--- config.mk ---
export PLATFORM = asap7
export DESIGN_NAME = cache_line_refill
export DESIGN_NICKNAME = d
export VERILOG_FILES = /design/src/rtl/cache_pkg.sv /design/src/rtl/cache_line_assembler.sv /design/src/rtl/cache_line_refill.sv
export SDC_FILE = /design/constraint.sdc
export NUM_CORES = 1
export LEC_CHECK = 0
export ABC_CLOCK_PERIOD_IN_PS = 820
export BUFFER_PORTS_ARGS = -buffer_cell BUFx2_ASAP7_75t_R
export CAP_MARGIN = 15
export CORE_UTILIZATION = 25
export CORNER = WC
export CTS_BUF_LIST = BUFx8_ASAP7_75t_R
export CTS_CLUSTER_DIAMETER = 15
export DETAILED_ROUTE_END_ITERATION = 10
export GPL_ROUTABILITY_DRIVEN = 0
export PLACE_DENSITY = 0.45
export SLEW_MARGIN = 40
export SYNTH_ARGS = -nofsm -noshare
export SYNTH_HDL_FRONTEND = slang
export SYNTH_HIERARCHICAL = 1
export SYNTH_MINIMUM_KEEP_SIZE = 0
export SYNTH_SLANG_ARGS = --single-unit
--- constraint.sdc ---
# times in ps, capacitances in fF
create_clock -name clk -period 820 [get_ports clk]
set_input_delay 123 -clock clk [delete_from_list [all_inputs] [get_ports clk]]
set_output_delay 123 -clock clk [all_outputs]
set_load 3 [all_outputs]
--- src/rtl/cache_pkg.sv ---
`default_nettype none
// ============================================================================
// Module : cache_pkg
// Brief  : Shared geometry, refill FSM encoding and address helpers for the cache.
// Rev    : 1.0
// ============================================================================
package cache_pkg;

    localparam int DEF_BLOCK_SIZE             = 32;
    localparam int DEF_NUM_OF_BLOCKS_PER_LINE = 4;
    localparam int DEF_NUM_OF_CACHE_LINES     = 4;
    localparam int DEF_ADDRESS_SIZE           = 32;

    localparam int OFF_W  = $clog2(DEF_NUM_OF_BLOCKS_PER_LINE);
    localparam int IDX_W  = $clog2(DEF_NUM_OF_CACHE_LINES);
    localparam int TAG_W  = DEF_ADDRESS_SIZE - OFF_W - IDX_W;
    localparam int LINE_W = DEF_NUM_OF_BLOCKS_PER_LINE * DEF_BLOCK_SIZE;

    localparam logic [1:0] ST_IDLE = 2'd0;
    localparam logic [1:0] ST_REQ  = 2'd1;
    localparam logic [1:0] ST_WAIT = 2'd2;
    localparam logic [1:0] ST_FILL = 2'd3;

    typedef logic [LINE_W-1:0] line_t;

    typedef struct packed {
        logic [TAG_W-1:0] tag;
        logic [IDX_W-1:0] index;
        logic [OFF_W-1:0] offset;
    } addr_fields_t;

    function automatic addr_fields_t split_addr(input logic [DEF_ADDRESS_SIZE-1:0] addr);
        return addr_fields_t'(addr);
    endfunction

endpackage
`default_nettype wire

--- src/rtl/cache_line_assembler.sv ---
`default_nettype none
// ============================================================================
// Module : cache_line_assembler
// Brief  : Counts in-order memory responses and drops each block into its line slot.
// Rev    : 1.0
// ============================================================================
module cache_line_assembler #(
    parameter int BLOCK_SIZE = 32,
    parameter int NUM_BLOCKS = 4
) (
    input  logic                                clk,
    input  logic                                rst,
    input  logic                                clear,
    input  logic                                capture,
    input  logic [BLOCK_SIZE-1:0]               rsp_data,
    output logic [$clog2(NUM_BLOCKS):0]         rsp_cnt,
    output logic [NUM_BLOCKS*BLOCK_SIZE-1:0]    line
);

    localparam int CNT_W = $clog2(NUM_BLOCKS) + 1;
    localparam logic [CNT_W-1:0] FULL_CNT = CNT_W'(NUM_BLOCKS);

    always_ff @(posedge clk) begin
        if (rst) begin
            rsp_cnt <= '0;
            line    <= '0;
        end else if (clear) begin
            rsp_cnt <= '0;
        end else if (capture && (rsp_cnt != FULL_CNT)) begin
            // Responses past a full line are dropped by the guard above.
            for (int i = 0; i < NUM_BLOCKS; i++) begin
                if (rsp_cnt == CNT_W'(i)) begin
                    line[i*BLOCK_SIZE +: BLOCK_SIZE] <= rsp_data;
                end
            end
            rsp_cnt <= rsp_cnt + 1'b1;
        end
    end

endmodule
`default_nettype wire

--- src/rtl/cache_line_refill.sv ---
`default_nettype none
// ============================================================================
// Module : cache_line_refill
// Brief  : Fetches a missing line block-by-block from memory and fills the cache once.
// Rev    : 1.0
// ============================================================================
module cache_line_refill
    import cache_pkg::*;
#(
    parameter int BLOCK_SIZE             = cache_pkg::DEF_BLOCK_SIZE,
    parameter int NUM_OF_BLOCKS_PER_LINE = cache_pkg::DEF_NUM_OF_BLOCKS_PER_LINE,
    parameter int NUM_OF_CACHE_LINES     = cache_pkg::DEF_NUM_OF_CACHE_LINES,
    parameter int ADDRESS_SIZE           = cache_pkg::DEF_ADDRESS_SIZE
) (
    input  logic                     clk,
    input  logic                     rst,
    input  logic                     miss_valid,
    output logic                     miss_ready,
    input  logic [ADDRESS_SIZE-1:0]  miss_addr,
    output logic                     mem_req_valid,
    input  logic                     mem_req_ready,
    output logic [ADDRESS_SIZE-1:0]  mem_req_addr,
    input  logic                     mem_rsp_valid,
    input  logic [BLOCK_SIZE-1:0]    mem_rsp_data,
    output logic                     fill_valid,
    output logic [$clog2(NUM_OF_CACHE_LINES)-1:0] fill_index,
    output logic [ADDRESS_SIZE-$clog2(NUM_OF_BLOCKS_PER_LINE)-$clog2(NUM_OF_CACHE_LINES)-1:0] fill_tag,
    output logic [NUM_OF_BLOCKS_PER_LINE*BLOCK_SIZE-1:0] fill_data,
    output logic                     busy
);

    localparam int BLK_OFF_W  = $clog2(NUM_OF_BLOCKS_PER_LINE);
    localparam int LINE_IDX_W = $clog2(NUM_OF_CACHE_LINES);
    localparam int LINE_TAG_W = ADDRESS_SIZE - BLK_OFF_W - LINE_IDX_W;
    localparam int CNT_W      = BLK_OFF_W + 1;
    localparam logic [CNT_W-1:0] LAST_REQ   = CNT_W'(NUM_OF_BLOCKS_PER_LINE - 1);
    localparam logic [CNT_W-1:0] ALL_BLOCKS = CNT_W'(NUM_OF_BLOCKS_PER_LINE);

    logic [1:0]            state;
    logic [CNT_W-1:0]      req_cnt;
    logic [CNT_W-1:0]      rsp_cnt;
    logic [LINE_IDX_W-1:0] line_index;
    logic [LINE_TAG_W-1:0] line_tag;
    logic                  accept;
    logic                  req_fire;
    logic                  capture;
    logic                  unused_bits;

    assign miss_ready    = (state == ST_IDLE);
    assign busy          = !miss_ready;
    assign accept        = miss_valid && miss_ready;
    assign mem_req_valid = (state == ST_REQ);
    assign req_fire      = mem_req_valid && mem_req_ready;
    assign capture       = mem_rsp_valid && ((state == ST_REQ) || (state == ST_WAIT));
    assign mem_req_addr  = {line_tag, line_index, req_cnt[BLK_OFF_W-1:0]};
    assign fill_valid    = (state == ST_FILL);
    assign fill_index    = line_index;
    assign fill_tag      = line_tag;

    // The miss offset is irrelevant: the whole line is always fetched from block 0.
    assign unused_bits = &{1'b0, miss_addr[BLK_OFF_W-1:0], req_cnt[BLK_OFF_W]};

    always_ff @(posedge clk) begin
        if (rst) begin
            state      <= ST_IDLE;
            req_cnt    <= '0;
            line_index <= '0;
            line_tag   <= '0;
        end else begin
            case (state)
                ST_IDLE: begin
                    if (accept) begin
                        line_tag   <= miss_addr[ADDRESS_SIZE-1 -: LINE_TAG_W];
                        line_index <= miss_addr[BLK_OFF_W +: LINE_IDX_W];
                        req_cnt    <= '0;
                        state      <= ST_REQ;
                    end
                end
                ST_REQ: begin
                    if (req_fire) begin
                        req_cnt <= req_cnt + 1'b1;
                        if (req_cnt == LAST_REQ) begin
                            state <= ST_WAIT;
                        end
                    end
                end
                ST_WAIT: begin
                    if (rsp_cnt == ALL_BLOCKS) begin
                        state <= ST_FILL;
                    end
                end
                ST_FILL: state <= ST_IDLE;
                default: state <= ST_IDLE;
            endcase
        end
    end

    cache_line_assembler #(
        .BLOCK_SIZE (BLOCK_SIZE),
        .NUM_BLOCKS (NUM_OF_BLOCKS_PER_LINE)
    ) u_assembler (
        .clk      (clk),
        .rst      (rst),
        .clear    (accept),
        .capture  (capture),
        .rsp_data (mem_rsp_data),
        .rsp_cnt  (rsp_cnt),
        .line     (fill_data)
    );

endmodule
`default_nettype wire

-- Yosys cells after proc, flatten, opt, wreduce, memory -nomap -nowiden
Index checks and enable logic that the tools add are counted.
- add/subtract/negate cells: 2
- eq/ne operators: 13
- muxes and demuxes: 8
- bitwise logic cells: 1
- reductions and logical operators: 17
- operators by type and width (operator ; count):
    AND reduction 3 bit ; 5
    == test 3 x 2 -> 1 bit, second input constant ; 3
    two-way mux 2 bit ; 4
    inequality test 2 x 1 -> 1 bit, second input constant ; 4
    case mux 2 bit (4 select lines) ; 1
    adder 3 x 1 -> 3 bit, second input constant ; 2
    two-way mux 3 bit ; 2
    case mux 3 bit (2 select lines) ; 1
    == test 2 bit, second input constant ; 2
    logical AND 1 bit ; 4
    AND reduction 4 bit ; 1
    == test 3 x 1 -> 1 bit, second input constant ; 1
    == test 3 bit, second input constant ; 1
    logical NOT 3 bit ; 1
    inequality test 3 bit, second input constant ; 1
    == test 2 x 1 -> 1 bit, second input constant ; 1
    logical NOT 2 bit ; 1
    AND reduction 2 bit ; 1
    nonzero test 2 bit ; 1
    OR reduction 2 bit ; 1
    logical NOT 1 bit ; 1
    logical OR 1 bit ; 1
    NOT 1 bit ; 1
- bits in registers: 166
- bits of input ports: 69

-- Depth between registers and ports, before layout
Gate-level depths: netlist of run 1.
- word-level depth: 5
- mapped depth: 11
- mapped depth without buffers: 7

-- By module
Netlist of run 1, hierarchy kept.
- by module, submodules not included (module ; times used ; cells each ; area each (um^2) ; sequential area each (um^2)):
    cache_line_assembler ; 1 ; 558 ; 83.966 ; 38.200
    cache_line_refill ; 1 ; 238 ; 29.000 ; 10.206

-- Worst setup path before layout of run 1
No wires, ideal clock.
- path type: register to register
- from: register state[0]
- to: register u_assembler.line[33]
- data arrival time: 467.8 ps
- data required time: 790.2 ps
- slack: 322.3 ps
- cell stages (with the launch flop): 9
- path buffers: 2
- period minus slack after synthesis: 497.7 ps
- cell sequence: DFFHQNx1 INVx1 AND2x2 OA21x2 INVx1 OR5x1 BUFx3 BUFx6f AOI221x1
- cells in the longest elaborated chain, start to end: 5
- elaborated cells between the ends (all ways): 9
- RTL lines (item ; RTL line ; RTL):
    from (decl) ; cache_line_refill.sv:39 ; logic [1:0] state;
    from (signal assigned) ; cache_line_refill.sv:65 ; state <= ST_IDLE;
    from (signal assigned) ; cache_line_refill.sv:76 ; state <= ST_REQ;
    from (signal assigned) ; cache_line_refill.sv:83 ; state <= ST_WAIT;
    == test 2 x 1 -> 1 bit ; -- ;
    via mem_req_valid ; cache_line_refill.sv:20 ; output logic mem_req_valid,
    logical OR 1 bit ; cache_line_refill.sv:54 ; assign capture = mem_rsp_valid && ((state == ST_REQ) || (state == ST_WAIT));
    logical AND 1 bit ; cache_line_refill.sv:54 ;
    via capture ; cache_line_refill.sv:46 ; logic capture;
    logical AND 1 bit ; cache_line_assembler.sv:29 ; end else if (capture && (rsp_cnt != FULL_CNT)) begin
    AND reduction 3 bit (no source line) ; -- ;
    to (signal, indexed assignment) ; cache_line_assembler.sv:33 ; line[i*BLOCK_SIZE +: BLOCK_SIZE] <= rsp_data;
    to (decl) ; cache_line_assembler.sv:17 ; output logic [NUM_BLOCKS*BLOCK_SIZE-1:0] line
The timed path passes the listed nets, and every way through them passes these cells.
A chain may end at the register's enable or synchronous reset.

-- Worst setup path in the final report of run 1
- from: register state[0]
- to: register u_assembler.line[101]
- cells in the longest elaborated chain, start to end: 5
- elaborated cells between the ends (all ways): 9
- RTL lines (item ; RTL line):
    == test 2 x 1 -> 1 bit or == test 2 bit (tied branches) ; cache_line_refill.sv:54
    logical OR 1 bit (*) ; cache_line_refill.sv:54
    logical AND 1 bit (*) ; cache_line_refill.sv:54
    via capture ; cache_line_refill.sv:46
    logical AND 1 bit (*) ; cache_line_assembler.sv:29
    AND reduction 3 bit (no source line) (*) ; --
The timed path passes the listed nets; every way through them passes the cells marked *.

==> impl_metrics.yaml, run 1 <==
cts:
  cts_buffer_depth: 2
  cts-resized-gates: 0
  h-tree-depth: 4
  cts_made_buffers: 17
  cts.clk_slew.worst_paths_ps: 30
  cts.sinks: 166
  cts_hold_buf: 0
  clk_latency_ps: 99
  postCtsSetupBuffers: 0
  cts_tree: "done"
  root_buffer: "BUFx8"
drt:
  m3_length_um: 1240
  drt-initial-drc-count: 105
  wl_m4_um: 295
  drc: 0
  wirelength_um: 2960
  ant_nets: 0
  first_pass_iters: 4
  wl_per_cell_um: 2.58
  avgViaCountPerCell: 6.70
  routedLengthm2_um: 1300
  via_count: 7670
grt:
  grt_pass1_wl_um: 4350
  overflow: 0
  grt_use_total_pct: 6.69
  grt_max_degree: 71
  first_global_vias: 7526
yosys:
  synth_commonest_cells: "INVx1 (201), DFFHQNx1 (166), AOI221x1 (128)"
  syn_inst: 796
  async_reset_ff_share_pct: 0
  ys_ff_latch: 166
  avgSynthCellArea_um2: 0.142
  synth_area_leader_cell: "DFFHQNx1"
  synth_top_area_share_pct: 42.8
  synth_top_cells_by_area: "DFFHQNx1 (43%), AOI221x1 (23%), INVx1 (7.8%), BUFx6f (5.7%), BUFx2 (4.5%)"
  synth.distinct_cells: 27
  ys_warn_count: 33
  yosys_most_used_dff: "DFFHQNx1"
  syn_area_um2: 113
  synth_most_common_cell: "INVx1"
  yosysSeqAreaShare_pct: 42.8
  syn_nets: 865
worst_setup_path:
  critPathMaxFanout: 26
  arrival_ps: 681
  end_kind: "register"
  crit_required_ps: 896
  critPathKind: "reg2reg"
  start_kind: "register"
sta:
  setup_viol: 0
  tightest_slew_ps: 175
  clock_skew_ps: 7.42
  fmax_mhz: 1650
  fin_setup_tns_ps: 0
  finalHoldViolCount: 0
  max_slew_margin_pct: 45.4
  final_max_slew_viol_count: 0
  fin_crit_sh_pct: 73.9
  rsz0062_at_grt: "false"
  finalCriticalPeriod_ps: 606
floorplanning:
  fp-row-count: 78
  initial_core_util_pct: 25.3
  core_area_um2: 447
  dieWidth_um: 23.3
  io_pins: 263
  die_h_um: 23.3
  dieArea_um2: 541
finish:
  layout-drive-gt1-share_pct: 40.5
  fin_cells: 1145
  area_delta_synth_final_pct: 17.6
  nets: 1045
  fillerInstances: 2045
  final_area_um2: 133
  final_util_pct: 29.7
  num_antenna_cells: 0
status:
  status: "finished, final reports clean"
power_and_ir_drop:
  power.leakage_nw: 1740
  p_per_area_mw_per_mm2: 3280
  fin_total_pwr_mw: 0.436
  vdd_drop_max_mv: 1.23
hold_path:
  worstHoldPathType: "in2reg"
placement:
  dp_cells: 1105
  portBuffers: 260
  dp.final_hpwl_um: 2010
  dpl_cell_area_um2: 126
job:
  max_cap_violations: 0
[power by group]
| part | switching [mW] | internal, mW |
|---|---|---|
| Sequential | 0.00473 | 0.202 |
| Clock | 0.0803 | 0.0669 |
| Combinational | 0.0463 | 0.0338 |
[kinds of logic (layout without fill, tap and decap cells)]
family                 Yosys count  after routing  synth area share, %
and+or+nand+nor                126            126                 10.0
buffers and inverters          331            524                 19.4
DFF                            166            166                 42.8
AOI/OAI and AO/OA              173            173                 27.8
[area by class of cell]
| type | count | area (µm²) | share of cell area (%) |
|---|---|---|---|
| well taps | 156 | 4.55 | 3.42 |
| clock inverters | 14 | 2.01 | 1.51 |
| clock buffers | 18 | 3.15 | 2.37 |
| inverters | 205 | 9.13 | 6.87 |
| flip-flops and latches | 166 | 48.4 | 36.4 |
| multi-input cells | 299 | 42.7 | 32.1 |
| repair buffers | 287 | 23.0 | 17.3 |
[metrics by stage]
step | setup WS, ps | hold slack, ps
5_1_grt | 182 | 59.4
4_1_cts | 205 | 63.7
6_report | 214 | 69.0
3_3_place_gp | 215 | 84.6
2_1_floorplan | 322 | 81.6
3_5_place_dp | 213 | 84.6
[critical path, stage by stage (launching register included)]
cell      delay (ps)
DFFHQNx1         120
INVx1             61
AND2x2            47
OA21x2            50
INVx1             38
OR5x1            124
BUFx3             97
AOI221x1          35
[routing by layer]
metal / GRT usage, % / up-vias / share of wire (%)
M6: 0 / 0 / 0
M2: 15.4 / 4090 / 44
M7: 0 / - / 0
M5: 2.43 / 0 / 4.3
M1: - / 2953 / -
M3: 11.5 / 472 / 42
M4: 3.80 / 155 / 10
[placed cells by master (no fill, tap or decap), types with 2 or more instances in the layout]
cell / n
OR5x1: 2
OA21x2: 5
AO21x1: 4
NOR2x1: 35
BUFx6f: 8
BUFx16f: 4
NAND2x2: 3
INVx2: 2
BUFx12f: 2
INVx5: 2
AND3x1: 42
OR4x1: 3
OA211x2: 33
BUFx8: 18
BUFx3: 4
INVx4: 5
INVx1: 200
OR3x1: 5
OR2x2: 31
CKINVDCx8: 2
AOI221x1: 128
AND2x2: 3
DFFHQNx1: 165
INVx3: 4
BUFx2: 268
INVx6: 3
[sequential cells by signal (all words and copies together), names as in the netlist]
name,flops
u_assembler/line,128
fill_tag,28
req_cnt,3
u_assembler/rsp_cnt,3
fill_index,2
state,2
[final timing paths]
check,start,end,slack (ps),depth (start not counted)
setup reg to reg,state[0]$_SDFFE_PP0P_,u_assembler/line[101]$_SDFFE_PP0P_,214,7
hold reg to reg,u_assembler/line[98]$_SDFFE_PP0P_,u_assembler/line[98]$_SDFFE_PP0P_,84,1
setup / recovery,state[0]$_SDFFE_PP0P_,u_assembler/line[101]$_SDFFE_PP0P_,214,7
hold / removal,mem_rsp_data[11],u_assembler/line[11]$_SDFFE_PP0P_,69,3
(Power assumes the default switching activity.)
==> inputs of run 2 (changes only) <==
--- a/config.mk
+++ b/config.mk
@@ -5,7 +5,8 @@
 export SDC_FILE = /design/constraint.sdc
 export NUM_CORES = 1
 export LEC_CHECK = 0
-export ABC_CLOCK_PERIOD_IN_PS = 820
+export ABC_AREA = 1
+export ABC_CLOCK_PERIOD_IN_PS = 535
 export BUFFER_PORTS_ARGS = -buffer_cell BUFx2_ASAP7_75t_R
 export CAP_MARGIN = 15
 export CORE_UTILIZATION = 25
@@ -14,7 +15,7 @@
 export CTS_CLUSTER_DIAMETER = 15
 export DETAILED_ROUTE_END_ITERATION = 10
 export GPL_ROUTABILITY_DRIVEN = 0
-export PLACE_DENSITY = 0.45
+export PLACE_DENSITY = 0.46
 export SLEW_MARGIN = 40
 export SYNTH_ARGS = -nofsm -noshare
 export SYNTH_HDL_FRONTEND = slang
==> constraint.sdc (replaced) <==
# times in ps, capacitances in fF
create_clock -name clk -period 535 [get_ports clk]
set_input_delay 80.25 -clock clk [delete_from_list [all_inputs] [get_ports clk]]
set_output_delay 80.25 -clock clk [all_outputs]
set_load 3 [all_outputs]
==> impl_metrics.yaml, run 2 <==
yosys:
  synth_commonest_cells: "DFFHQNx1 (166), INVx1 (141), AOI21x1 (102)"
  async_reset_ff_share_pct: 0
  synth_top_area_share_pct: 39.0
  synth_most_common_cell: "DFFHQNx1"
  ys_warn_count: 33
  yosysSeqAreaShare_pct: 39.0
  synth_top_cells_by_area: "DFFHQNx1 (39%), AOI21x1 (9.6%), OAI21x1 (9.2%), NAND3x1 (8.7%), INVx1 (5.0%)"
  syn_nets: 1046
  yosys_most_used_dff: "DFFHQNx1"
  synth.distinct_cells: 28
  ys_ff_latch: 166
  syn_inst: 977
  syn_area_um2: 124
  synth_area_leader_cell: "DFFHQNx1"
  avgSynthCellArea_um2: 0.127
finish:
  fin_cells: 1366
  largest_reg_flops: 128
  num_antenna_cells: 0
  final_cell_mix: "BUFx2 (267), DFFHQNx1 (166), INVx1 (140)"
  final_util_pct: 30.1
  nets: 1258
  fillerInstances: 2350
  area_delta_synth_final_pct: 19.2
  layout-drive-gt1-share_pct: 41.6
  top_register: "u_assembler/line"
  final_common_cell: "BUFx2"
  final_area_um2: 148
cts:
  cts.sinks: 166
  cts.clk_slew.worst_paths_ps: 28
  root_buffer: "BUFx8"
  postCtsSetupBuffers: 0
  cts_tree: "done"
  clk_latency_ps: 96
  cts_hold_buf: 0
  cts_made_buffers: 17
  h-tree-depth: 4
  cts_buffer_depth: 2
  cts-resized-gates: 0
worst_setup_path:
  critPathMaxFanout: 25
  crit_path_max_incr_delay_ps: 104
  arrival_ps: 542
  start_kind: "register"
  cp-startpoint: "state[0]$_SDFFE_PP0P_"
  crit_buf_inv: 2
  slowest_stage: "DFFHQNx1"
  path_cells: "AND2x2, NOR2x1, AND2x2, INVx1, AOI21x1, NAND2x2, BUFx6f, OAI21x1, AOI21x1"
  r2r-start: "state[0]$_SDFFE_PP0P_"
  end_kind: "register"
  crit_required_ps: 609
  cpLargestDelayFamily: "simple AND/OR/NAND/NOR gates"
  critPathKind: "reg2reg"
power_and_ir_drop:
  vdd_drop_max_mv: 1.89
  seq_power_share_pct: 39.6
  internal_power_mw: 0.557
  netSwitchingFraction_pct: 36.9
  power.leakage_nw: 2010
  p_clk_share_pct: 24.2
  pwr-share-comb_pct: 36.2
  p_per_area_mw_per_mm2: 5990
  p_sw_mw: 0.327
sta:
  setup_viol: 0
  finalHoldViolCount: 0
  max_slew_margin_pct: 46.9
  hold_slack_ps: 16.9
  rsz0062_at_grt: "false"
  finalCriticalPeriod_ps: 468
  fin_crit_sh_pct: 87.6
  final_max_slew_viol_count: 0
  fmax_mhz: 2130
  clock_skew_ps: 5.15
  tightest_slew_ps: 170
  fin_setup_tns_ps: 0
floorplanning:
  fp-row-count: 82
  initial_core_util_pct: 25.2
  die_h_um: 24.3
  dieWidth_um: 24.3
  dieArea_um2: 589
  io_pins: 263
  core_area_um2: 491
grt:
  overflow: 0
  grt_use_total_pct: 6.87
  use_m4_pct: 3.74
  first_global_vias: 8243
  grtUsagem3_pct: 12.8
  grt_use_m2_pct: 15.2
  grt_pass1_wl_um: 4840
  grt_max_degree: 54
  grt_busiest_layer: "M2"
drt:
  first_pass_iters: 4
  via_count: 8667
  avgViaCountPerCell: 6.34
  ant_nets: 0
  drt-initial-drc-count: 152
  wl_per_cell_um: 2.42
  drc: 0
  wirelength_um: 3300
placement:
  dpl_cell_area_um2: 142
  portBuffers: 260
  dp_cells: 1328
  dp.final_hpwl_um: 2420
job:
  max_cap_violations: 0
hold_path:
  worstHoldPathType: "in2reg"
  hold_start: "miss_addr[28]"
status:
  status: "finished, final reports clean"
-- run 2: cell count changes after synthesis, moves of 41 or more --
| cell | delta |
|---|---|
| AOI221x1 | -128 |
| AOI21x1 | +102 |
| OA21x2 | +55 |
| BUFx6f | -41 |
| OAI21x1 | +97 |
| INVx1 | -60 |
| INVx2 | +63 |
| NAND3x1 | +67 |
-- run 2: power by group through the flow --
stage	clock network [mW]	logic [mW]	registers (mW)
global placement	0	0.312	0.361
CTS	0.222	0.321	0.351
global route	0.232	0.338	0.352
detailed placement	0	0.321	0.361
floorplan	0	0.262	0.360
finish	0.215	0.320	0.351
-- run 2: layout make-up --
| cell class | instances | area (µm²) | area share, % |
|---|---|---|---|
| clock buffers | 19 | 3.32 | 2.25 |
| clock inverters | 13 | 1.01 | 0.681 |
| inverters | 209 | 10.3 | 6.99 |
| multi-input cells | 498 | 55.7 | 37.7 |
| flip-flops and latches | 166 | 48.4 | 32.8 |
| well taps | 164 | 4.78 | 3.24 |
| repair buffers | 297 | 24.2 | 16.4 |
-- run 2: metal layers --
layer,wire length [µm],share of wire [%]
M7,0,0
M6,0,0
M5,141,4.3
M4,277,8.4
M3,1510,46
M2,1370,42
-- run 2: worst register-to-register path: stages, from the launching register on --
cell	delay (ps)
DFFHQNx1	104
AND2x2	52
NOR2x1	16
AND2x2	44
INVx1	22
AOI21x1	21
NAND2x2	55
BUFx6f	74
OAI21x1	38
AOI21x1	19
-- run 2: logic make-up after synthesis --
kind of cell	synth area share, %
buffers and inverters	16.0
AOI/OAI and AO/OA	26.5
and+or+nand+nor	18.4
DFF	39.0
-- run 2: final timing paths --
path	to	slack, ps	depth (start not counted)
worst max-delay path	u_assembler/line[43]$_SDFFE_PP0P_	67	9
worst min-delay path	fill_tag[24]$_SDFFE_PP0P_	17	2
worst max register to register	u_assembler/line[43]$_SDFFE_PP0P_	67	9
worst min register to register	u_assembler/line[44]$_SDFFE_PP0P_	92	3
-- run 2: through the flow --
stage | setup WS [ps] | power (mW)
6_report | 66.6 | 0.886
5_1_grt | 39.2 | 0.921
4_1_cts | 55.2 | 0.894
3_5_place_dp | 59.2 | 0.682
3_3_place_gp | 48.6 | 0.673
2_1_floorplan | 74.6 | 0.622
==> inputs of run 3 (changes only) <==
--- a/config.mk
+++ b/config.mk
@@ -6,7 +6,7 @@
 export NUM_CORES = 1
 export LEC_CHECK = 0
 export ABC_AREA = 1
-export ABC_CLOCK_PERIOD_IN_PS = 535
+export ABC_CLOCK_PERIOD_IN_PS = 560
 export BUFFER_PORTS_ARGS = -buffer_cell BUFx2_ASAP7_75t_R
 export CAP_MARGIN = 15
 export CORE_UTILIZATION = 25
@@ -15,7 +15,7 @@
 export CTS_CLUSTER_DIAMETER = 15
 export DETAILED_ROUTE_END_ITERATION = 10
 export GPL_ROUTABILITY_DRIVEN = 0
-export PLACE_DENSITY = 0.46
+export PLACE_DENSITY = 0.45
 export SLEW_MARGIN = 40
 export SYNTH_ARGS = -nofsm -noshare
 export SYNTH_HDL_FRONTEND = slang
==> constraint.sdc (replaced) <==
# times in ps, capacitances in fF
create_clock -name clk -period 560 [get_ports clk]
set_input_delay 84 -clock clk [delete_from_list [all_inputs] [get_ports clk]]
set_output_delay 84 -clock clk [all_outputs]
set_load 3 [all_outputs]
==> impl_metrics.yaml, run 3 (synthesis gave the netlist of run 2 again) <==
power_and_ir_drop:
  vdd_drop_max_mv: 1.91
  fin_total_pwr_mw: 0.849
  power.leakage_nw: 2050
  p_per_area_mw_per_mm2: 5680
worst_setup_path:
  start_kind: "register"
  critPathMaxFanout: 10
  slowest_stage: "DFFHQNx1"
  path_cells: "AND2x2, NOR2x1, AND2x2, OAI21x1, NOR2x1, BUFx2, NAND3x1, AOI21x1"
  arrival_ps: 556
  crit_path_max_incr_delay_ps: 100
  crit_required_ps: 634
  end_kind: "register"
  critPathKind: "reg2reg"
job:
  max_cap_violations: 0
finish:
  nets: 1272
  final_cell_mix: "BUFx2 (277), DFFHQNx1 (166), INVx1 (139)"
  final_common_cell: "BUFx2"
  largest_reg_flops: 128
  final_util_pct: 30.4
  num_antenna_cells: 0
  layout-drive-gt1-share_pct: 42.4
  area_delta_synth_final_pct: 20.3
  top_register: "u_assembler/line"
sta:
  fin_ws_ps: 78.5
  rsz0062_at_grt: "false"
  max_slew_margin_pct: 47.3
  setup_viol: 0
  fmax_mhz: 2080
  final_max_slew_viol_count: 0
  finalCriticalPeriod_ps: 481
  tightest_slew_ps: 169
  fin_setup_tns_ps: 0
  fin_crit_sh_pct: 86.0
  clock_skew_ps: 5.00
  finalHoldViolCount: 0
grt:
  grt_use_total_pct: 6.76
  first_global_vias: 8225
  grt_max_degree: 34
  overflow: 0
  grt_pass1_wl_um: 4750
hold_path:
  worstHoldPathType: "in2reg"
cts:
  root_buffer: "BUFx8"
  cts_tree: "done"
  clk_latency_ps: 98
  h-tree-depth: 4
  postCtsSetupBuffers: 0
  cts_buffer_depth: 2
  cts.clk_slew.worst_paths_ps: 28
  cts-resized-gates: 0
  cts_hold_buf: 0
  cts_made_buffers: 17
  cts.sinks: 166
drt:
  drc: 0
  via_count: 8632
  drt-initial-drc-count: 117
  wl_per_cell_um: 2.35
  avgViaCountPerCell: 6.26
  ant_nets: 0
  first_pass_iters: 4
  wirelength_um: 3240
status:
  status: "finished, final reports clean"
floorplanning:
  initial_core_util_pct: 25.2
  dieArea_um2: 589
  dieWidth_um: 24.3
  core_area_um2: 491
  die_h_um: 24.3
  fp-row-count: 82
  io_pins: 263
placement:
  place_worst_setup_slack_ps: 73.1
  dp.final_hpwl_um: 2430
  portBuffers: 260
-- run 3: cell count changes in the layout (fill, tap and decap cells not counted), sizes merged --
cell / before / now
CKINVDC: 0 / 1
BUF: 316 / 329
-- run 3: final timing paths --
path	startpoint	to	slack, ps	cells after the start
min reg2reg	u_assembler/line[36]$_SDFFE_PP0P_	u_assembler/line[36]$_SDFFE_PP0P_	92	3
max reg2reg	state[1]$_SDFFE_PP0P_	u_assembler/line[72]$_SDFFE_PP0P_	79	8
max	state[1]$_SDFFE_PP0P_	u_assembler/line[72]$_SDFFE_PP0P_	79	8
min	miss_addr[6]	fill_tag[2]$_SDFFE_PP0P_	14	2
-- run 3: worst max-delay path: cells and delay by family (launching register included) --
| family | cells | cell delay (ps) |
|---|---|---|
| and+or+nand+nor | 5 | 206 |
| buffers and inverters | 1 | 95 |
| DFF | 1 | 100 |
| AOI/OAI and AO/OA | 2 | 50 |
-- run 3: per-stage QoR --
| stage | cells | hold WS, ps | area [µm²] |
|---|---|---|---|
| floorplan | 977 | 75.3 | 124 |
| global placement | 1330 | 91.9 | 141 |
| detailed placement | 1338 | 92.3 | 143 |
| CTS | 1370 | 9.63 | 147 |
| global route | 1380 | 0.0114 | 149 |
| finish | 1380 | 14.3 | 149 |
-- run 3: layer usage --
metal	up-vias	GRT usage [%]	routed length, µm
M1	3488	-	-
M2	4610	14.8	1370
M5	0	2.31	122
M6	0	0	0
M4	145	3.77	282
M3	389	12.4	1460
M7	-	0	0
-- run 3: power breakdown --
group	leakage (nW)	switching (mW)	internal, mW
registers	430	0.00920	0.325
clock network	79.7	0.114	0.0955
logic	1540	0.195	0.107
-- run 3: cell type report --
class	instances	area [µm²]
clock inverters	14	1.46
well taps	164	4.78
fillers	2311	342
repair buffers	311	25.4
inverters	209	10.3
multi-input cells	498	55.7
flip-flops and latches	166	48.4
clock buffers	18	3.15
